<file path="config.mk">
export PLATFORM = asap7
export DESIGN_NAME = vga_sync_gen
export DESIGN_NICKNAME = d
export VERILOG_FILES = /design/src/rtl/vga_sync_gen_pkg.sv /design/src/rtl/vga_sync_gen_axis_counter.sv /design/src/rtl/vga_sync_gen.sv
export SDC_FILE = /design/constraint.sdc
export NUM_CORES = 1
export LEC_CHECK = 0
export ABC_AREA = 1
export BUFFER_PORTS_ARGS = -buffer_cell BUFx2_ASAP7_75t_R
export CAP_MARGIN = 20
export CORE_ASPECT_RATIO = 0.75
export CORE_MARGIN = 2
export CORE_UTILIZATION = 30
export CORNER = BC
export CTS_CLUSTER_SIZE = 28
export DETAILED_ROUTE_END_ITERATION = 7
export PLACE_DENSITY = 0.47
export SYNTH_ARGS = -nofsm -noshare
export SYNTH_HDL_FRONTEND = slang
export SYNTH_HIERARCHICAL = 1
export SYNTH_MINIMUM_KEEP_SIZE = 0
export SYNTH_SLANG_ARGS = --single-unit
export TNS_END_PERCENT = 30
</file>
<file path="constraint.sdc">
# times in ps, capacitances in fF
create_clock -name Clk -period 960 [get_ports Clk]
set_input_delay 144 -clock Clk [delete_from_list [all_inputs] [get_ports Clk]]
set_output_delay 144 -clock Clk [all_outputs]
set_load 0.5 [all_outputs]
</file>
<file path="src/rtl/vga_sync_gen_pkg.sv">
// -----------------------------------------------------------------------------
// vga_sync_gen_pkg
//   Shared VGA timing constants (640x480 @ 60 Hz defaults), the derived
//   window margins, and the per-axis phase encoding. The colour-assignment
//   stage uses the same margins.
//
//   Configuration macro: VGA_SYNC_POSITIVE_EN
//     defined   -> Hsync/Vsync active-high (idle level 0)
//     undefined -> Hsync/Vsync active-low  (idle level 1)
// -----------------------------------------------------------------------------
package vga_sync_gen_pkg;

  localparam int VGA_REZ_MAX_WIDTH = 11;

  localparam int VGA_H_SYNC   = 96;
  localparam int VGA_H_BACK   = 48;
  localparam int VGA_H_ACTIVE = 640;
  localparam int VGA_H_FRONT  = 16;

  localparam int VGA_V_SYNC   = 2;
  localparam int VGA_V_BACK   = 33;
  localparam int VGA_V_ACTIVE = 480;
  localparam int VGA_V_FRONT  = 10;

  localparam int VGA_H_TOTAL = VGA_H_SYNC + VGA_H_BACK + VGA_H_ACTIVE + VGA_H_FRONT;
  localparam int VGA_V_TOTAL = VGA_V_SYNC + VGA_V_BACK + VGA_V_ACTIVE + VGA_V_FRONT;
  localparam int VGA_H_LEFT  = VGA_H_SYNC + VGA_H_BACK;
  localparam int VGA_H_RIGHT = VGA_H_LEFT + VGA_H_ACTIVE;  // exclusive
  localparam int VGA_V_LEFT  = VGA_V_SYNC + VGA_V_BACK;
  localparam int VGA_V_RIGHT = VGA_V_LEFT + VGA_V_ACTIVE;  // exclusive

  // Phase of one axis. Position 0 is the first sync pixel/line.
  typedef enum logic [1:0] {
    PH_SYNC   = 2'd0,
    PH_BACK   = 2'd1,
    PH_ACTIVE = 2'd2,
    PH_FRONT  = 2'd3
  } phase_e;

`ifdef VGA_SYNC_POSITIVE_EN
  localparam logic SYNC_ACTIVE_LVL = 1'b1;
`else
  localparam logic SYNC_ACTIVE_LVL = 1'b0;
`endif

endpackage

</file>
<file path="src/rtl/vga_sync_gen_axis_counter.sv">
// -----------------------------------------------------------------------------
// vga_axis_counter
//   One timing axis: a wrapping position counter plus the
//   SYNC -> BACK -> ACTIVE -> FRONT -> SYNC phase FSM. Used once for the
//   horizontal axis (stepped every pixel tick) and once for the vertical
//   axis (stepped on line wrap).
//
//   Ports:
//     clk_i      clock
//     rst_i      synchronous active-high reset (count = TOTAL-1, phase FRONT)
//     step_i     advance one position on this edge
//     count_o    registered position
//     count_d_o  position after this edge (next-state)
//     phase_o    registered phase (also the FSM debug view)
//     phase_d_o  phase after this edge (next-state)
// -----------------------------------------------------------------------------
module vga_axis_counter
  import vga_sync_gen_pkg::*;
#(
  parameter int WIDTH    = 11,
  parameter int SYNC_LEN = 96,
  parameter int LEFT     = 144,
  parameter int RIGHT    = 784,
  parameter int TOTAL    = 800
) (
  input  logic             clk_i,
  input  logic             rst_i,
  input  logic             step_i,
  output logic [WIDTH-1:0] count_o,
  output logic [WIDTH-1:0] count_d_o,
  output logic [1:0]       phase_o,
  output logic [1:0]       phase_d_o
);

  localparam logic [WIDTH-1:0] LAST_C  = WIDTH'(TOTAL - 1);
  localparam logic [WIDTH-1:0] SYNC_C  = WIDTH'(SYNC_LEN);
  localparam logic [WIDTH-1:0] LEFT_C  = WIDTH'(LEFT);
  localparam logic [WIDTH-1:0] RIGHT_C = WIDTH'(RIGHT);

  logic [WIDTH-1:0] count_q, count_d;
  phase_e           phase_q, phase_d;

  always_comb begin
    count_d = count_q;
    if (step_i) begin
      count_d = (count_q == LAST_C) ? '0 : count_q + WIDTH'(1);
    end
  end

  // Phase changes on the step that enters each threshold count.
  always_comb begin
    phase_d = phase_q;
    if (step_i) begin
      if (count_d == '0)          phase_d = PH_SYNC;
      else if (count_d == SYNC_C) phase_d = PH_BACK;
      else if (count_d == LEFT_C) phase_d = PH_ACTIVE;
      else if (count_d == RIGHT_C) phase_d = PH_FRONT;
    end
  end

  always_ff @(posedge clk_i) begin
    if (rst_i) begin
      count_q <= LAST_C;
      phase_q <= PH_FRONT;
    end else begin
      count_q <= count_d;
      phase_q <= phase_d;
    end
  end

  assign count_o   = count_q;
  assign count_d_o = count_d;
  assign phase_o   = phase_q;
  assign phase_d_o = phase_d;

endmodule

</file>
<file path="src/rtl/vga_sync_gen.sv">
// -----------------------------------------------------------------------------
// vga_sync_gen
//   VGA timing generator: position counters, sync pulses, visible-window
//   flag and a one-pixel-ahead data request. Everything advances only on
//   Clk edges where the pixel tick En is high. All outputs are registered
//   from the next count value, so they line up with Count_h/Count_v.
//
//   Configuration macro: VGA_SYNC_POSITIVE_EN (see vga_sync_gen_pkg) selects
//   sync polarity; all other outputs are identical in both builds.
//
//   Ports:
//     Clk          system clock
//     Rst          synchronous active-high reset, overrides En
//     En           pixel tick
//     Count_h      horizontal position 0..H_TOTAL-1
//     Count_v      vertical position 0..V_TOTAL-1
//     Hsync/Vsync  sync outputs
//     Active       current position is visible
//     Data_req     position reached by the next En is visible
//     Line_start   one-Clk pulse as Count_h becomes 0
//     Frame_start  one-Clk pulse as (Count_h,Count_v) becomes (0,0)
//     Phase_h_dbg  horizontal phase FSM state (SYNC=0 BACK=1 ACTIVE=2 FRONT=3)
//     Phase_v_dbg  vertical phase FSM state
//
//   Handshake: Data_req is a level, not a valid/ready pair. Upstream samples
//   it on an En cycle and must present pixel data before the following En.
// -----------------------------------------------------------------------------
module vga_sync_gen
  import vga_sync_gen_pkg::*;
#(
  parameter int REZ_MAX_WIDTH = VGA_REZ_MAX_WIDTH,
  parameter int H_SYNC        = VGA_H_SYNC,
  parameter int H_BACK        = VGA_H_BACK,
  parameter int H_ACTIVE      = VGA_H_ACTIVE,
  parameter int H_FRONT       = VGA_H_FRONT,
  parameter int V_SYNC        = VGA_V_SYNC,
  parameter int V_BACK        = VGA_V_BACK,
  parameter int V_ACTIVE      = VGA_V_ACTIVE,
  parameter int V_FRONT       = VGA_V_FRONT
) (
  input  logic                     Clk,
  input  logic                     Rst,
  input  logic                     En,
  output logic [REZ_MAX_WIDTH-1:0] Count_h,
  output logic [REZ_MAX_WIDTH-1:0] Count_v,
  output logic                     Hsync,
  output logic                     Vsync,
  output logic                     Active,
  output logic                     Data_req,
  output logic                     Line_start,
  output logic                     Frame_start,
  output logic [1:0]               Phase_h_dbg,
  output logic [1:0]               Phase_v_dbg
);

  localparam int H_TOTAL = H_SYNC + H_BACK + H_ACTIVE + H_FRONT;
  localparam int V_TOTAL = V_SYNC + V_BACK + V_ACTIVE + V_FRONT;
  localparam int H_LEFT  = H_SYNC + H_BACK;
  localparam int H_RIGHT = H_LEFT + H_ACTIVE;
  localparam int V_LEFT  = V_SYNC + V_BACK;
  localparam int V_RIGHT = V_LEFT + V_ACTIVE;

  localparam logic [REZ_MAX_WIDTH-1:0] H_LAST_C  = REZ_MAX_WIDTH'(H_TOTAL - 1);
  // Next pixel is visible when the current one is in [H_LEFT-1, H_RIGHT-1).
  localparam logic [REZ_MAX_WIDTH-1:0] H_PRE_C   = REZ_MAX_WIDTH'(H_LEFT - 1);
  localparam logic [REZ_MAX_WIDTH-1:0] H_PREND_C = REZ_MAX_WIDTH'(H_RIGHT - 1);
  localparam logic [REZ_MAX_WIDTH-1:0] V_LEFT_C  = REZ_MAX_WIDTH'(V_LEFT);
  localparam logic [REZ_MAX_WIDTH-1:0] V_RIGHT_C = REZ_MAX_WIDTH'(V_RIGHT);

  logic [REZ_MAX_WIDTH-1:0] h_cnt, h_cnt_d, v_cnt, v_cnt_d;
  logic [1:0]               h_ph, h_ph_d, v_ph, v_ph_d;
  logic                     v_step;

  assign v_step = En & (h_cnt == H_LAST_C);

  vga_axis_counter #(
    .WIDTH(REZ_MAX_WIDTH), .SYNC_LEN(H_SYNC), .LEFT(H_LEFT),
    .RIGHT(H_RIGHT), .TOTAL(H_TOTAL)
  ) u_h_axis (
    .clk_i(Clk), .rst_i(Rst), .step_i(En),
    .count_o(h_cnt), .count_d_o(h_cnt_d), .phase_o(h_ph), .phase_d_o(h_ph_d)
  );

  vga_axis_counter #(
    .WIDTH(REZ_MAX_WIDTH), .SYNC_LEN(V_SYNC), .LEFT(V_LEFT),
    .RIGHT(V_RIGHT), .TOTAL(V_TOTAL)
  ) u_v_axis (
    .clk_i(Clk), .rst_i(Rst), .step_i(v_step),
    .count_o(v_cnt), .count_d_o(v_cnt_d), .phase_o(v_ph), .phase_d_o(v_ph_d)
  );

  logic hsync_q, hsync_d, vsync_q, vsync_d;
  logic active_q, active_d, data_req_q, data_req_d;
  logic line_start_q, line_start_d, frame_start_q, frame_start_d;

  // With En low the next counts/phases equal the current ones, so the
  // level outputs hold naturally; only the pulses need the En qualifier.
  always_comb begin
    hsync_d       = (h_ph_d == PH_SYNC) ? SYNC_ACTIVE_LVL : !SYNC_ACTIVE_LVL;
    vsync_d       = (v_ph_d == PH_SYNC) ? SYNC_ACTIVE_LVL : !SYNC_ACTIVE_LVL;
    active_d      = (h_ph_d == PH_ACTIVE) && (v_ph_d == PH_ACTIVE);
    // Inside the pre-window the line cannot wrap, so the next line index is
    // unchanged; at H_TOTAL-1 the next pixel is 0, which is never visible.
    data_req_d    = (h_cnt_d >= H_PRE_C) && (h_cnt_d < H_PREND_C) &&
                    (v_cnt_d >= V_LEFT_C) && (v_cnt_d < V_RIGHT_C);
    line_start_d  = En && (h_cnt_d == '0);
    frame_start_d = line_start_d && (v_cnt_d == '0);
  end

  always_ff @(posedge Clk) begin
    if (Rst) begin
      hsync_q       <= !SYNC_ACTIVE_LVL;
      vsync_q       <= !SYNC_ACTIVE_LVL;
      active_q      <= 1'b0;
      data_req_q    <= 1'b0;
      line_start_q  <= 1'b0;
      frame_start_q <= 1'b0;
    end else begin
      hsync_q       <= hsync_d;
      vsync_q       <= vsync_d;
      active_q      <= active_d;
      data_req_q    <= data_req_d;
      line_start_q  <= line_start_d;
      frame_start_q <= frame_start_d;
    end
  end

  assign Count_h     = h_cnt;
  assign Count_v     = v_cnt;
  assign Hsync       = hsync_q;
  assign Vsync       = vsync_q;
  assign Active      = active_q;
  assign Data_req    = data_req_q;
  assign Line_start  = line_start_q;
  assign Frame_start = frame_start_q;
  assign Phase_h_dbg = h_ph;
  assign Phase_v_dbg = v_ph;

endmodule
</file>
<file path="asap7_excerpts/config.mk">
# Some lines of asap7/config.mk
# A value set with ?= is a default, which the design's own settings replace.
export DONT_USE_CELLS          = *x1p*_ASAP7* *xp*_ASAP7*
export DONT_USE_CELLS          += SDF* ICG*
export IO_PLACER_H             ?= M4
export IO_PLACER_V             ?= M5
export MIN_ROUTING_LAYER       ?= M2
export MIN_CLK_ROUTING_LAYER   ?= M4
export MAX_ROUTING_LAYER       ?= M7
</file>
<file path="asap7_excerpts/tech.lef">
# Some lines of asap7/lef/asap7_tech_1x_201209.lef
LAYER M1
  TYPE ROUTING ;
  DIRECTION VERTICAL ;
  PITCH 0.036 ;
  WIDTH 0.018 ;
END M1
LAYER M2
  TYPE ROUTING ;
  DIRECTION HORIZONTAL ;
  WIDTH 0.018 ;
  PITCH 0.045 0.036 ;
END M2
LAYER M3
  TYPE ROUTING ;
  DIRECTION VERTICAL ;
  PITCH 0.036 ;
  WIDTH 0.018 ;
END M3
LAYER M4
  TYPE ROUTING ;
  DIRECTION HORIZONTAL ;
  PITCH 0.048 ;
  WIDTH 0.024 ;
END M4
LAYER M5
  TYPE ROUTING ;
  DIRECTION VERTICAL ;
  PITCH 0.048 ;
  WIDTH 0.024 ;
END M5
LAYER M6
  TYPE ROUTING ;
  DIRECTION HORIZONTAL ;
  PITCH 0.064 ;
  WIDTH 0.032 ;
END M6
LAYER M7
  TYPE ROUTING ;
  DIRECTION VERTICAL ;
  PITCH 0.064 ;
  WIDTH 0.032 ;
  TYPE ROUTING ;
  DIRECTION VERTICAL ;
END M7
# Some lines of asap7/lef/asap7sc7p5t_28_R_1x_220121a.lef
SITE asap7sc7p5t
  CLASS CORE ;
  SIZE 0.054 BY 0.270 ;
END asap7sc7p5t
</file>
<file path="asap7_excerpts/setRC.tcl">
# Some lines of asap7/setRC.tcl
# Resistance in kohm and capacitance in fF, per um of wire. Final timing uses extracted values instead.
set_layer_rc -layer M2 -resistance 4.62311E-02 -capacitance 1.84542E-01
set_layer_rc -layer M3 -resistance 3.63251E-02 -capacitance 1.53955E-01
set_layer_rc -layer M4 -resistance 2.03083E-02 -capacitance 1.89434E-01
set_layer_rc -layer M5 -resistance 1.93005E-02 -capacitance 1.71593E-01
set_layer_rc -layer M6 -resistance 1.18619E-02 -capacitance 1.76146E-01
set_layer_rc -layer M7 -resistance 1.25311E-02 -capacitance 1.47030E-01
set_wire_rc -signal -resistance 3.23151E-02 -capacitance 1.73323E-01
set_wire_rc -clock -resistance 5.13971E-02 -capacitance 1.44549E-01
</file>
<file path="asap7_excerpts/cells.lib">
/* An excerpt, not the whole library; the values are those that the flow read. It holds, for a
   selection of cell families, the type with the most instances after synthesis of run 1. It also
   covers part of the worst setup path after layout of run 1. Delay tables are given for some arcs
   of that path, cut to the rows and columns near its slews and loads. Further tables are examples,
   with their first few index points only. All files have the units and conditions of the first.
   Other cells, attributes and tables are omitted. */
/* asap7/lib/NLDM/asap7sc7p5t_INVBUF_RVT_FF_nldm_220122.lib.gz */
library (asap7sc7p5t_INVBUF_RVT_FF_nldm_211120) {
  delay_model : table_lookup;
  capacitive_load_unit (1,ff);
  leakage_power_unit : "1pW";
  time_unit : "1ps";
  voltage_unit : "1V";
  nom_temperature : 0;
  nom_voltage : 0.77;
  operating_conditions (PVT_0P77V_0C) {
    process : 1;
    temperature : 0;
    voltage : 0.77;
  }
  lu_table_template (delay_template_7x7_x1) {
    variable_1 : input_net_transition;
    variable_2 : total_output_net_capacitance;
  }
  cell (INVx1_ASAP7_75t_R) {
    area : 0.04374;
    leakage_power () {
      value : 32.6162;
    }
    pin (Y) {
      direction : output;
      function : "!A";
      timing () {
        related_pin : "A";
        timing_sense : negative_unate;
        timing_type : combinational;
        cell_rise (delay_template_7x7_x1) {
          index_1 ("10, 20, 40");
          index_2 ("0.72, 1.44");
          values ( \
            "6.61307, 8.77241", \
            "8.68634, 11.5546", \
            "11.5826, 15.3862" \
          );
        }
      }
    }
    pin (A) {
      direction : input;
      capacitance : 0.683716;
      rise_capacitance : 0.683678;
      fall_capacitance : 0.683716;
    }
  }
}
/* asap7/lib/NLDM/asap7sc7p5t_SIMPLE_RVT_FF_nldm_211120.lib.gz */
library (asap7sc7p5t_SIMPLE_RVT_FF_nldm_250407) {
  lu_table_template (delay_template_7x7) {
    variable_1 : input_net_transition;
    variable_2 : total_output_net_capacitance;
  }
  cell (AND5x1_ASAP7_75t_R) {
    area : 0.11664;
    pin (Y) {
      direction : output;
      function : "(A * B * C * D * E)";
      timing () {
        related_pin : "A";
        timing_sense : positive_unate;
        timing_type : combinational;
        cell_rise (delay_template_7x7) {
          index_1 ("5, 10");
          index_2 ("5.76, 11.52");
          values ( \
            "38.6892, 54.6222", \
            "39.8409, 55.7626" \
          );
        }
      }
    }
    pin (A) {
      direction : input;
      capacitance : 0.565781;
      rise_capacitance : 0.563914;
      fall_capacitance : 0.565781;
    }
    pin (B) {
      direction : input;
      capacitance : 0.521039;
      rise_capacitance : 0.521039;
      fall_capacitance : 0.510908;
    }
    pin (C) {
      direction : input;
      capacitance : 0.519626;
      rise_capacitance : 0.519626;
      fall_capacitance : 0.508592;
    }
    pin (D) {
      direction : input;
      capacitance : 0.519304;
      rise_capacitance : 0.519304;
      fall_capacitance : 0.507665;
    }
    pin (E) {
      direction : input;
      capacitance : 0.560405;
      rise_capacitance : 0.560405;
      fall_capacitance : 0.547897;
    }
  }
  cell (NAND2x1_ASAP7_75t_R) {
    area : 0.08748;
    cell_leakage_power : 73.0228;
    leakage_power () {
      value : 73.0228;
    }
    pin (Y) {
      direction : output;
      function : "(!A) + (!B)";
    }
    pin (A) {
      direction : input;
      capacitance : 1.07898;
      rise_capacitance : 1.07898;
      fall_capacitance : 1.04531;
    }
    pin (B) {
      direction : input;
      capacitance : 1.08055;
      rise_capacitance : 1.07894;
      fall_capacitance : 1.08055;
    }
  }
  cell (NAND2x2_ASAP7_75t_R) {
    area : 0.1458;
    pin (Y) {
      direction : output;
      function : "(!A) + (!B)";
      timing () {
        related_pin : "B";
        timing_sense : negative_unate;
        timing_type : combinational;
        cell_fall (delay_template_7x7) {
          index_1 ("20, 40");
          index_2 ("1.44, 2.88, 5.76");
          values ( \
            "7.66387, 10.1078, 13.9841", \
            "9.16517, 12.4305, 17.5801" \
          );
        }
      }
    }
    pin (A) {
      direction : input;
      capacitance : 2.09909;
      rise_capacitance : 2.09909;
      fall_capacitance : 2.03619;
    }
    pin (B) {
      direction : input;
      capacitance : 2.22176;
      rise_capacitance : 2.21795;
      fall_capacitance : 2.22176;
    }
  }
  cell (NOR2x1_ASAP7_75t_R) {
    area : 0.08748;
    cell_leakage_power : 45.8729;
    leakage_power () {
      value : 45.8729;
    }
    pin (Y) {
      direction : output;
      function : "(!A * !B)";
    }
    pin (A) {
      direction : input;
      capacitance : 1.08944;
      rise_capacitance : 1.05275;
      fall_capacitance : 1.08944;
    }
    pin (B) {
      direction : input;
      capacitance : 1.10419;
      rise_capacitance : 1.10419;
      fall_capacitance : 1.10223;
    }
  }
  cell (NOR2x2_ASAP7_75t_R) {
    area : 0.1458;
    pin (Y) {
      direction : output;
      function : "(!A * !B)";
      timing () {
        related_pin : "B";
        timing_sense : negative_unate;
        timing_type : combinational;
        cell_rise (delay_template_7x7) {
          index_1 ("5, 10, 20");
          index_2 ("2.88, 5.76");
          values ( \
            "8.06951, 11.8775", \
            "9.57951, 13.4041", \
            "12.0381, 16.54" \
          );
        }
      }
    }
    pin (A) {
      direction : input;
      capacitance : 2.10831;
      rise_capacitance : 2.03878;
      fall_capacitance : 2.10831;
    }
    pin (B) {
      direction : input;
      capacitance : 2.22658;
      rise_capacitance : 2.22658;
      fall_capacitance : 2.22236;
    }
  }
}
/* asap7/lib/NLDM/asap7sc7p5t_SEQ_RVT_FF_nldm_220123.lib */
library (asap7sc7p5t_SEQ_RVT_FF_nldm_220123) {
  power_lut_template (passive_power_template_7x1) {
    variable_1 : input_transition_time;
  }
  cell (DFFHQNx1_ASAP7_75t_R) {
    area : 0.2916;
    leakage_power () {
      value : 150.698;
    }
    pin (QN) {
      direction : output;
      function : "IQN";
    }
    pin (CLK) {
      direction : input;
      capacitance : 0.52201;
      rise_capacitance : 0.517449;
      fall_capacitance : 0.52201;
      internal_power () {
        when : "(!D * !QN)";
        fall_power (passive_power_template_7x1) {
          index_1 ("5, 10");
          values ( \
            "0.729938, 0.724046" \
          );
        }
      }
    }
    pin (D) {
      direction : input;
      capacitance : 0.62135;
      rise_capacitance : 0.62135;
      fall_capacitance : 0.619256;
    }
    ff (IQN,IQNN) {
      clocked_on : "CLK";
      next_state : "!D";
    }
  }
}
</file>
The excerpt's cells in the synthesized netlist of run 1 --
Instances and area:
- NAND2x1 | count 53, total area 4.636 um^2
- NOR2x1 | count 50, total area 4.374 um^2
- INVx1 | count 47, total area 2.056 um^2
- DFFHQNx1 | count 32, total area 9.331 um^2
- NOR2x2 | count 16, total area 2.333 um^2
- NAND2x2 | count 14, total area 2.041 um^2
- AND5x1 | count 1, total area 0.117 um^2
- types not in the excerpt (28) | count 154, total area 19.012 um^2
- total | count 367, total area 43.900 um^2

Worst setup path after layout of run 1, arc by arc --
With extracted wires. A load is pins plus wire; the timer also models wire resistance, so a delay can differ from the table's value at that load.
Start of the path: kind input-to-reg, input arrival 144.0 ps
Arc by arc:
- BUFx2 | timing arc A -> Y, edge in and out rise -> rise, input wire delay 0.1 ps, input slew 0.2 ps, load 14.75 fF, cell delay 29.0 ps
- AND4x1 | timing arc D -> Y, edge in and out rise -> rise, input wire delay 1.1 ps, input slew 49.2 ps, load 1.24 fF, cell delay 27.2 ps
- NAND2x1 | timing arc B -> Y, edge in and out rise -> fall, input wire delay 0.1 ps, input slew 14.0 ps, load 1.16 fF, cell delay 8.0 ps
- NOR2x1 | timing arc B -> Y, edge in and out fall -> rise, input wire delay 0.1 ps, input slew 10.0 ps, load 15.72 fF, cell delay 44.3 ps
- INVx8 | timing arc A -> Y, edge in and out rise -> fall, input wire delay 2.8 ps, input slew 99.7 ps, load 5.21 fF, cell delay 11.4 ps
- NOR2x2 | timing arc B -> Y, edge in and out fall -> rise, input wire delay 0.2 ps, input slew 17.9 ps, load 3.81 fF, cell delay 12.8 ps
- NAND2x2 | timing arc B -> Y, edge in and out rise -> fall, input wire delay 0.3 ps, input slew 23.0 ps, load 3.50 fF, cell delay 11.2 ps
- NOR2x2 | timing arc B -> Y, edge in and out fall -> rise, input wire delay 0.3 ps, input slew 15.0 ps, load 4.94 fF, cell delay 13.5 ps
- NAND2x1 | timing arc B -> Y, edge in and out rise -> fall, input wire delay 0.7 ps, input slew 20.1 ps, load 2.34 fF, cell delay 12.3 ps
- AOI21x1 | timing arc A2 -> Y, edge in and out fall -> rise, input wire delay 0.2 ps, input slew 16.5 ps, load 5.03 fF, cell delay 21.2 ps
- AOI21x1 | timing arc B -> Y, edge in and out rise -> fall, input wire delay 0.4 ps, input slew 37.5 ps, load 4.28 fF, cell delay 20.1 ps
- INVx2 | timing arc A -> Y, edge in and out fall -> rise, input wire delay 0.6 ps, input slew 28.0 ps, load 2.30 fF, cell delay 11.3 ps
- NOR2x2 | timing arc B -> Y, edge in and out rise -> fall, input wire delay 0.2 ps, input slew 13.9 ps, load 3.76 fF, cell delay 11.0 ps
- NAND2x1 | timing arc A -> Y, edge in and out fall -> rise, input wire delay 0.6 ps, input slew 17.9 ps, load 1.49 fF, cell delay 14.1 ps
- OAI21x1 | timing arc B -> Y, edge in and out rise -> fall, input wire delay 0.1 ps, input slew 15.9 ps, load 1.15 fF, cell delay 10.0 ps
- AOI21x1 | timing arc A2 -> Y, edge in and out fall -> rise, input wire delay 0.1 ps, input slew 11.8 ps, load 3.79 fF, cell delay 17.0 ps
- INVx2 | timing arc A -> Y, edge in and out rise -> fall, input wire delay 0.2 ps, input slew 29.8 ps, load 1.50 fF, cell delay 8.0 ps
- INVx1 | timing arc A -> Y, edge in and out fall -> rise, input wire delay 0.1 ps, input slew 10.0 ps, load 0.61 fF, cell delay 6.3 ps
- AND5x1 | timing arc A -> Y, edge in and out rise -> rise, input wire delay 0.0 ps, input slew 6.8 ps, load 0.84 fF, cell delay 25.5 ps
At the end point: data arrival time 466.4 ps, data required time 992.4 ps, setup slack 526.1 ps

==> run metrics, run 1 <==
H-tree depth=2; top-count cell post-synth=NAND2x1; largest family of logic cells by synthesized area=simple AND/OR/NAND/NOR gates; gpl congestion=0.537; mean routed wirelength per cell=1.78 µm; Synth Flop Type=DFFHQNx1; largest net degree at the start of global routing=17; DRT Pass-1 Iters=2; Antenna Nets Post-Route=0; top cell type's share of synthesized area=0.213; die area=260 µm²; synthesized area=43.9 µm²; Min Hold Slack=51.8 ps; worst path arrival time=466 ps; syn avg cell area=0.120 µm²; internal cell power=0.000117 W; via count=2792; Setup Buffers After CTS=0; fillcell total=694; adder-cell share of the synthesized area=0; Cell Pwr Density=4170 nW/µm²; area share of and/or/nand/nor cells after synthesis=0.506; Logic pwr share=0.439; cell taking the most area after synthesis=DFFHQNx1; async set or reset register ratio after synthesis=0; Layout Skew=3.21 ps; Die H=14.5 µm; clock sink total=32; compound-gate portion of the synthesized area=0.122; global-route wire length before repair=1340 µm; final cycle utilization of the critical path=0.452; library cells used by synthesis=35; yosys warns=34; clock network power share=0.239; Via density=5.92; IO Count=35; Remaining DRCs=0; share of layout cells above drive strength 1=0.318; Synth-to-Final Area Change=8.77%; Fin. Hold Viols=0; worst skew pair latency=42 ps; RSZ-0062 raised after global routing=false; FMAX=2300 MHz; Max-slew headroom=0.638; TritonCTS clock tree=done; CTS hold repair buffers=0; DPL Wire Length=708 µm; crit path kind=in -> reg; PostCTS Resize Cnt=0; Mapped Cells=367; CP Max Fanout=10; Worst-path clk slew=17 ps; Reg2Reg Depth=18; setup tns final=0 ps; IO buf count=34; most common library cells after synthesis=NAND2x1, NOR2x1, INVx1; critical path depth in cells=19; vias in the first global route=2682; die width=18.0 µm; VDD IR max=0.000816 V; clock tree buffer depth=2; CP max-delay cell=NOR2x1; row count=38; CP Capture Type=register; post-synth net total=370; hold depth=3; path type of the worst min-delay path=reg -> reg; Worst Max-Slew Pin Slew=116 ps; Starting Density=0.308; global route overflow=0; max incr delay on CP=44 ps; register area share after synthesis=0.213; Lkg Pwr=31.2 nW; largest cells by area after synthesis=DFFHQNx1, NAND2x1, NOR2x1, OAI21x1, NAND3x1; final setup fails=0; wirelength, routed=839 µm; Tot GR Track Use=0.0400; outcome=finished clean; Clock Root Buffer=BUFx4; Top Family by Delay on Critical Path=simple AND/OR/NAND/NOR gates; Setup crit start kind=input port; Antenna Cells=0; Slew Limit Fails=0; Final nets=398; max cap viols=0; required time of the critical path=992 ps; xor and xnor area share after synthesis=0.0256; core area=142 µm²; cells along the critical path=BUFx2 -> AND4x1 -> NAND2x1 -> NOR2x1 -> INVx8 -> NOR2x2 -> NAND2x2 -> NOR2x2 -> NAND2x1 -> AOI21x1 -> AOI21x1 -> INVx2 -> NOR2x2 -> NAND2x1 -> OAI21x1 -> AOI21x1 -> INVx2 -> INVx1 -> AND5x1; Switching Fraction=0.412; register bit total from synthesis=32; Switch Pwr=0.0000821 W; CTS Buf Count=5; Bufs and invs on worst path=5; Initial DRC Count=19; clock period minus worst slack=434 ps; sequential power share=0.323
[power groups by stage]
stage	registers [W]	logic (W)	clock network, W
after floorplan	0.0000622	0.0000860	0
after global placement	0.0000664	0.0000888	0
after detailed placement	0.0000663	0.0000883	0
after CTS	0.0000644	0.0000885	0.0000484
after global routing	0.0000647	0.0000924	0.0000499
final	0.0000644	0.0000874	0.0000476
[worst paths after layout]
check	start	end	slack, ps
setup reg to reg	u_h_axis/count_o[5]	Active	573
hold reg to reg	u_h_axis/phase_o[0]	u_h_axis/phase_o[0]	52
setup / recovery	En	Active	526
hold / removal	u_h_axis/phase_o[0]	u_h_axis/phase_o[0]	52
[tightest hold or removal path: stages (launching register included)]
cell and delay, ps:
DFFHQNx1 40, NOR2x1 10, AOI21x1 8, NAND2x1 6
[metal layers]
metal  routed length, µm  vias up  global-route usage
M1                     -     1169                   -
M2                   407     1490               0.103
M3                   346      107              0.0681
M4                    65       26              0.0163
M5                    20        0             0.00824
M6                     0        0                   0
M7                     0        -                   0
[cell families after synthesis]
kind of cell | count (synthesis)
simple gates | 199
buf+inv | 83
compound gates | 46
flops | 32
xor+xnor | 7
[state kept, by name, summed over array words and instances, names as in the netlist]
name,cells
Line_start,1
u_h_axis/phase_o,2
u_v_axis/count_o,11
Vsync,1
u_v_axis/phase_o,2
Hsync,1
Frame_start,1
Active,1
u_h_axis/count_o,11
Data_req,1
[through the flow]
step | worst slack [ps] | cells | total power (W) | util | instance area [µm²]
after CTS | 526 | 472 | 0.000201 | 0.335 | 47.7
after floorplan | 556 | 367 | 0.000148 | - | 43.9
after global placement | 483 | 464 | 0.000155 | 0.328 | 46.7
final | 526 | 472 | 0.000199 | 0.335 | 47.7
after detailed placement | 479 | 464 | 0.000155 | 0.328 | 46.7
after global routing | 514 | 472 | 0.000207 | 0.335 | 47.7
[layout by cell type (no fill, tap or decap), types with 2 or more instances in the layout]
master and instances:
AND2x2 14, AND3x1 8, AND4x1 4, AO21x1 2, AOI21x1 18, BUFx12 2, BUFx2 34, BUFx4 5
DFFHQNx1 32, INVx1 47, INVx2 19, NAND2x1 53, NAND2x2 14, NAND3x1 15, NAND3x2 3, NOR2x1 50
NOR2x2 16, NOR3x1 11, NOR3x2 2, OAI21x1 25, OR2x2 4, OR3x1 2, XNOR2x2 2, XOR2x2 5
[layout make-up]
| class | instances | area (µm²) | area share |
|---|---|---|---|
| multi-input cells | 252 | 28.7 | 0.601 |
| well taps | 76 | 2.22 | 0.0464 |
| flip-flops and latches | 32 | 9.33 | 0.195 |
| repair buffers | 34 | 2.48 | 0.0519 |
| clock buffers | 8 | 1.09 | 0.0229 |
| inverters | 70 | 3.94 | 0.0824 |
No activity file was read; power rests on OpenSTA's default activity.
==> run 2, diff against run 1 <==
--- a/config.mk
+++ b/config.mk
@@ -5,7 +5,7 @@
 export SDC_FILE = /design/constraint.sdc
 export NUM_CORES = 1
 export LEC_CHECK = 0
-export ABC_AREA = 1
+export ABC_AREA = 0
 export BUFFER_PORTS_ARGS = -buffer_cell BUFx2_ASAP7_75t_R
 export CAP_MARGIN = 20
 export CORE_ASPECT_RATIO = 0.75
@@ -14,7 +14,7 @@
 export CORNER = BC
 export CTS_CLUSTER_SIZE = 28
 export DETAILED_ROUTE_END_ITERATION = 7
-export PLACE_DENSITY = 0.47
+export PLACE_DENSITY = 0.48
 export SYNTH_ARGS = -nofsm -noshare
 export SYNTH_HDL_FRONTEND = slang
 export SYNTH_HIERARCHICAL = 1
==> constraint.sdc (replaced) <==
# times in ps, capacitances in fF
create_clock -name Clk -period 420 [get_ports Clk]
set_input_delay 63 -clock Clk [delete_from_list [all_inputs] [get_ports Clk]]
set_output_delay 63 -clock Clk [all_outputs]
set_load 0.5 [all_outputs]
==> run 2 against run 1 <==
Via count is 10% lower. Non-clock buffer count is 7 higher. Utilization is 2.8 points higher. Hold slack better by 0.35 ps. Die area is 20% lower. Global-route usage is 0.35 points higher. Highest routed layer unchanged. Largest power group unchanged. Power is 99% higher. Synthesized cell count is 25% lower.
==> run metrics, run 2 <==
Antenna Nets Post-Route=0; DRT Pass-1 Iters=3; Starting Density=0.315; PostCTS Resize Cnt=0; Worst Max-Slew Pin Slew=64.0 ps; max cap viols=0; Remaining DRCs=0; worst path arrival time=430 ps; worst skew pair latency=41 ps; Register Area=9.33 µm²; TritonCTS clock tree=done; compound-gate portion of the synthesized area=0.158; Synth Flop Type=DFFHQNx1; CP Capture Type=register; top-count cell post-synth=INVx1; synthesized area=32.6 µm²; R2R Path Start=u_h_axis/count_o[1]; VDD IR max=0.00230 V; hold depth=2; DR WL M4=60 µm; CTS Buf Count=5; crit path from=u_h_axis/count_o[1]; library cells used by synthesis=39; global-route wire length before repair=1170 µm; area of the multi-input gates=20.3 µm²; final setup fails=0; Antenna Cells=0; CTS hold repair buffers=0; Setup Buffers After CTS=0; M2 Wirelength=360 µm; async set or reset register ratio after synthesis=0; Cell Pwr Density=10500 nW/µm²; cell taking the most area after synthesis=DFFHQNx1; CP Max Fanout=8; largest cells by area after synthesis=DFFHQNx1, XNOR2x2, AND2x2, INVx1, OR4x1; global route overflow=0; Die H=13.0 µm; fillcell total=520; largest net degree at the start of global routing=22; Reg2Reg Depth=14; Fin. Hold Viols=0; DPL Wire Length=599 µm; Lkg Pwr=25.9 nW; largest family of logic cells by synthesized area=simple AND/OR/NAND/NOR gates; yosys warns=34; setup tns final=0 ps; clock sink total=32; required time of the critical path=453 ps; xor and xnor area share after synthesis=0.0799; adder-cell share of the synthesized area=0; clock tree buffer depth=2; row count=32; H-tree depth=2; Setup crit start kind=register; via count=2500; Initial DRC Count=33; RSZ-0062 raised after global routing=false; vias in the first global route=2292; Clock Root Buffer=BUFx4; die area=209 µm²; IO Count=35; Slew Limit Fails=0; Hold Path Origin=u_v_axis/phase_o[1]; Mapped Cells=275; IO buf count=34; commonest non-fill, non-tap cells in the layout=INVx1, BUFx2, DFFHQNx1, AND2x2, OR2x2; FMAX=2520 MHz; wirelength, routed=750 µm; Max-slew headroom=0.800; mean routed wirelength per cell=1.98 µm; Synth-to-Final Area Change=15.1%; syn avg cell area=0.119 µm²; die width=16.0 µm; share of layout cells above drive strength 1=0.403; post-synth net total=278; commonest non-fill, non-tap cell in the layout=INVx1; crit path kind=reg -> reg; Layout Skew=2.40 ps; most common library cells after synthesis=INVx1, DFFHQNx1, AND2x2; final cycle utilization of the critical path=0.945; register area share after synthesis=0.286; Worst-path clk slew=15 ps; path type of the worst min-delay path=reg -> reg; Tot GR Track Use=0.0435; area share of and/or/nand/nor cells after synthesis=0.385; register bit total from synthesis=32; top cell type's share of synthesized area=0.286; outcome=finished clean; Final nets=318; Via density=6.60; final core utilization=0.363; core area=104 µm²; clock period minus worst slack=397 ps; WL M3=309 µm; gpl congestion=0.564; Top Metal Used=M5
-- run 2: kinds of logic after synthesis --
kind of cell	after synthesis
AOI/OAI and AO/OA	42
DFF	32
xor gates and xnor gates	16
and+or+nand+nor	130
buffers and inverters	55
-- run 2: through the flow --
stage                     total power (W)  hold WS [ps]  cell area [µm²]  instances  setup WS (ps)
after floorplan                  0.000287          48.9             32.6        275           32.6
after global placement           0.000315          51.2             36.8        372           25.4
after detailed placement         0.000314          51.8             36.8        372           21.0
after CTS                        0.000399          52.3             37.6        379           24.7
after global routing             0.000411          53.5             37.6        379           13.5
final                            0.000396          52.2             37.6        379           23.0
-- run 2: path summary, 6_finish.rpt --
path / slack, ps / to
setup reg to reg: 23 / Active
hold reg to reg: 52 / u_v_axis/phase_o[1]
setup / recovery: 23 / Active
hold / removal: 52 / u_v_axis/phase_o[1]
-- run 2: layer usage --
layer / GRT usage / up-vias
M1: - / 1021
M2: 0.110 / 1336
M3: 0.0748 / 122
M4: 0.0140 / 21
M5: 0.0124 / 0
M6: 0 / 0
M7: 0 / -
-- run 2: cell type report --
type                            count  area share
Timing Repair Buffer               41      0.0822
Multi-Input combinational cell    188       0.541
Clock buffer                        7      0.0217
Inverter                           47      0.0570
Tap cell                           64      0.0497
Sequential cell                    32       0.248
-- run 2: worst max-delay path, stage by stage (launching register included) --
cell and delay, ps:
DFFHQNx1 51, INVx2 19, AND4x1 23, AND5x1 30, AND4x1 29, INVx2 15
OR5x1 50, OA221x2 37, AOI21x1 21, INVx3 13, OR5x1 34, OA22x2 23
AO31x2 16, INVx1 6, AND4x1 19
-- run 2: power breakdown --
group | switching [W] | internal (W)
combinational | 0.0000835 | 0.0000827
clock | 0.0000389 | 0.0000475
sequential | 0.0000116 | 0.000132
total | 0.000134 | 0.000262
==> run 3, diff against run 2 <==
--- a/config.mk
+++ b/config.mk
@@ -6,7 +6,7 @@
 export NUM_CORES = 1
 export LEC_CHECK = 0
 export ABC_AREA = 0
-export BUFFER_PORTS_ARGS = -buffer_cell BUFx2_ASAP7_75t_R
+export BUFFER_PORTS_ARGS = -buffer_cell BUFx4_ASAP7_75t_R
 export CAP_MARGIN = 20
 export CORE_ASPECT_RATIO = 0.75
 export CORE_MARGIN = 2
@@ -14,7 +14,7 @@
 export CORNER = BC
 export CTS_CLUSTER_SIZE = 28
 export DETAILED_ROUTE_END_ITERATION = 7
-export PLACE_DENSITY = 0.48
+export PLACE_DENSITY_LB_ADDON = 0.08
 export SYNTH_ARGS = -nofsm -noshare
 export SYNTH_HDL_FRONTEND = slang
 export SYNTH_HIERARCHICAL = 1
==> run 3 against run 2 <==
Cell count unchanged. Via count barely moved. Final area grew 2.4%. Global-route usage grew 0.12 points.
==> run metrics, run 3 (synthesis results as in run 2) <==
CTS Buf Count=5; max incr delay on CP=49 ps; H-tree depth=2; CP Max Fanout=5; global-route wire length before repair=1200 µm; gpl congestion=0.576; via count=2499; crit path from=u_h_axis/count_o[8]; Final nets=317; Remaining DRCs=0; worst skew pair latency=41 ps; Layout Skew=2.52 ps; core area=104 µm²; PostCTS Resize Cnt=0; DR WL M4=68 µm; IO Count=35; R2R Path Start=u_h_axis/count_o[8]; worst path arrival time=421 ps; cells along the critical path=INVx1 -> AND4x1 -> AND5x1 -> AND4x1 -> INVx2 -> OR5x1 -> OA221x2 -> AOI21x1 -> INVx3 -> OR5x1 -> OA22x2 -> AO31x2 -> INVx1 -> AND4x1; critical path depth in cells=14; clock network power share=0.209; WL M3=305 µm; global route overflow=0; CP max-delay cell=DFFHQNx1; row count=32; crit path kind=reg -> reg; Setup crit start kind=register; fillcell total=530; max cap viols=0; Lkg Pwr=27.6 nW; Power Total=0.000402 W; IO buf count=34; final cycle utilization of the critical path=0.925; wirelength, routed=775 µm; Initial DRC Count=37; required time of the critical path=453 ps; largest net degree at the start of global routing=22; Via density=6.59; Switching Fraction=0.348; Fin. Hold Viols=0; Worst-path clk slew=16 ps; RSZ-0062 raised after global routing=false; Antenna Cells=0; r2r setup slk=32 ps; Final WS setup=31.7 ps; clock period minus worst slack=388 ps; Switch Pwr=0.000140 W; Register Area=9.33 µm²; Bufs and invs on worst path=4; VDD IR max=0.00184 V; die width=16.0 µm; Logic pwr share=0.431; Slew Limit Fails=0; Die H=13.0 µm; DRT Pass-1 Iters=3; Worst Max-Slew Pin Slew=54.4 ps; clock tree buffer depth=2; M2 Wirelength=383 µm; Post-DP Area=37.7 µm²; vias in the first global route=2266; sequential power share=0.360; end of the critical path=Active; path type of the worst min-delay path=in -> reg; mean routed wirelength per cell=2.04 µm; setup tns final=0 ps; share of layout cells above drive strength 1=0.403; Starting Density=0.315; Synth-to-Final Area Change=17.9%; final instance area=38.5 µm²; DPL Wire Length=617 µm; CP Capture Type=register; commonest non-fill, non-tap cells in the layout=INVx1, BUFx4, DFFHQNx1, AND2x2, OR2x2; outcome=finished clean; Hold Path Origin=Rst; Setup Buffers After CTS=0; TritonCTS clock tree=done; final setup fails=0; area of the multi-input gates=20.3 µm²; Reg-to-Reg End=Active; pre-CTS WS=29.1 ps; Tot GR Track Use=0.0447; Reg2Reg Depth=14; clock sink total=32; FMAX=2580 MHz; CTS hold repair buffers=0; commonest non-fill, non-tap cell in the layout=INVx1; Top Family by Delay on Critical Path=simple AND/OR/NAND/NOR gates; Antenna Nets Post-Route=0; die area=209 µm²; Most Frequent Cell on Critical Path=AND4x1; Max-slew headroom=0.830; Cell Pwr Density=10400 nW/µm²; Clock Root Buffer=BUFx4; internal cell power=0.000262 W
-- run 3: how the worst min path moves through the flow --
stage | endpoint | slack [ps] | cells after the start
3_3_place_gp | u_h_axis/phase_o[1] | 51 | 2
6_report | u_h_axis/phase_o[1] | 50 | 2
5_1_grt | u_h_axis/phase_o[1] | 49 | 2
3_5_place_dp | u_h_axis/phase_o[1] | 51 | 2
4_1_cts | u_h_axis/count_o[10] | 49 | 2
2_1_floorplan | u_v_axis/phase_o[1] | 49 | 2
-- run 3: final cells by class --
cell class | instances | area share
clock inverters | 1 | 0.00189
inverters | 47 | 0.0557
multi-input cells | 188 | 0.528
flip-flops and latches | 32 | 0.242
clock buffers | 7 | 0.0193
well taps | 64 | 0.0485
repair buffers | 40 | 0.104
-- run 3: routing by layer --
metal,global-route usage,part of all wire
M7,0,0
M6,0,0
M5,0.00798,0.022
M4,0.0187,0.088
M3,0.0731,0.39
M2,0.118,0.49
-- run 3: worst register-to-register path, stage by stage (launching register included) --
cell,delay [ps]
DFFHQNx1,49
INVx1,21
AND4x1,24
AND5x1,30
AND4x1,29
INVx2,9
OR5x1,49
OA221x2,38
AOI21x1,21
INVx3,14
OR5x1,33
OA22x2,23
AO31x2,16
INVx1,6
AND4x1,19
-- run 3: through the flow --
| stage | hold slack [ps] | std cells | utilization |
|---|---|---|---|
| final | 50.0 | 379 | 0.372 |
| after global routing | 48.9 | 379 | 0.372 |
| after CTS | 48.7 | 379 | 0.372 |
| after detailed placement | 51.1 | 371 | 0.364 |
| after global placement | 51.2 | 371 | 0.364 |
| after floorplan | 48.9 | 275 | - |
-- run 3: power by group through the flow --
| stage | Sequential [W] | Clock [W] | Combinational (W) |
|---|---|---|---|
| after floorplan | 0.000146 | 0 | 0.000141 |
| after global placement | 0.000149 | 0 | 0.000175 |
| after detailed placement | 0.000149 | 0 | 0.000173 |
| after CTS | 0.000145 | 0.0000857 | 0.000174 |
| after global routing | 0.000145 | 0.0000890 | 0.000181 |
| final | 0.000145 | 0.0000838 | 0.000173 |
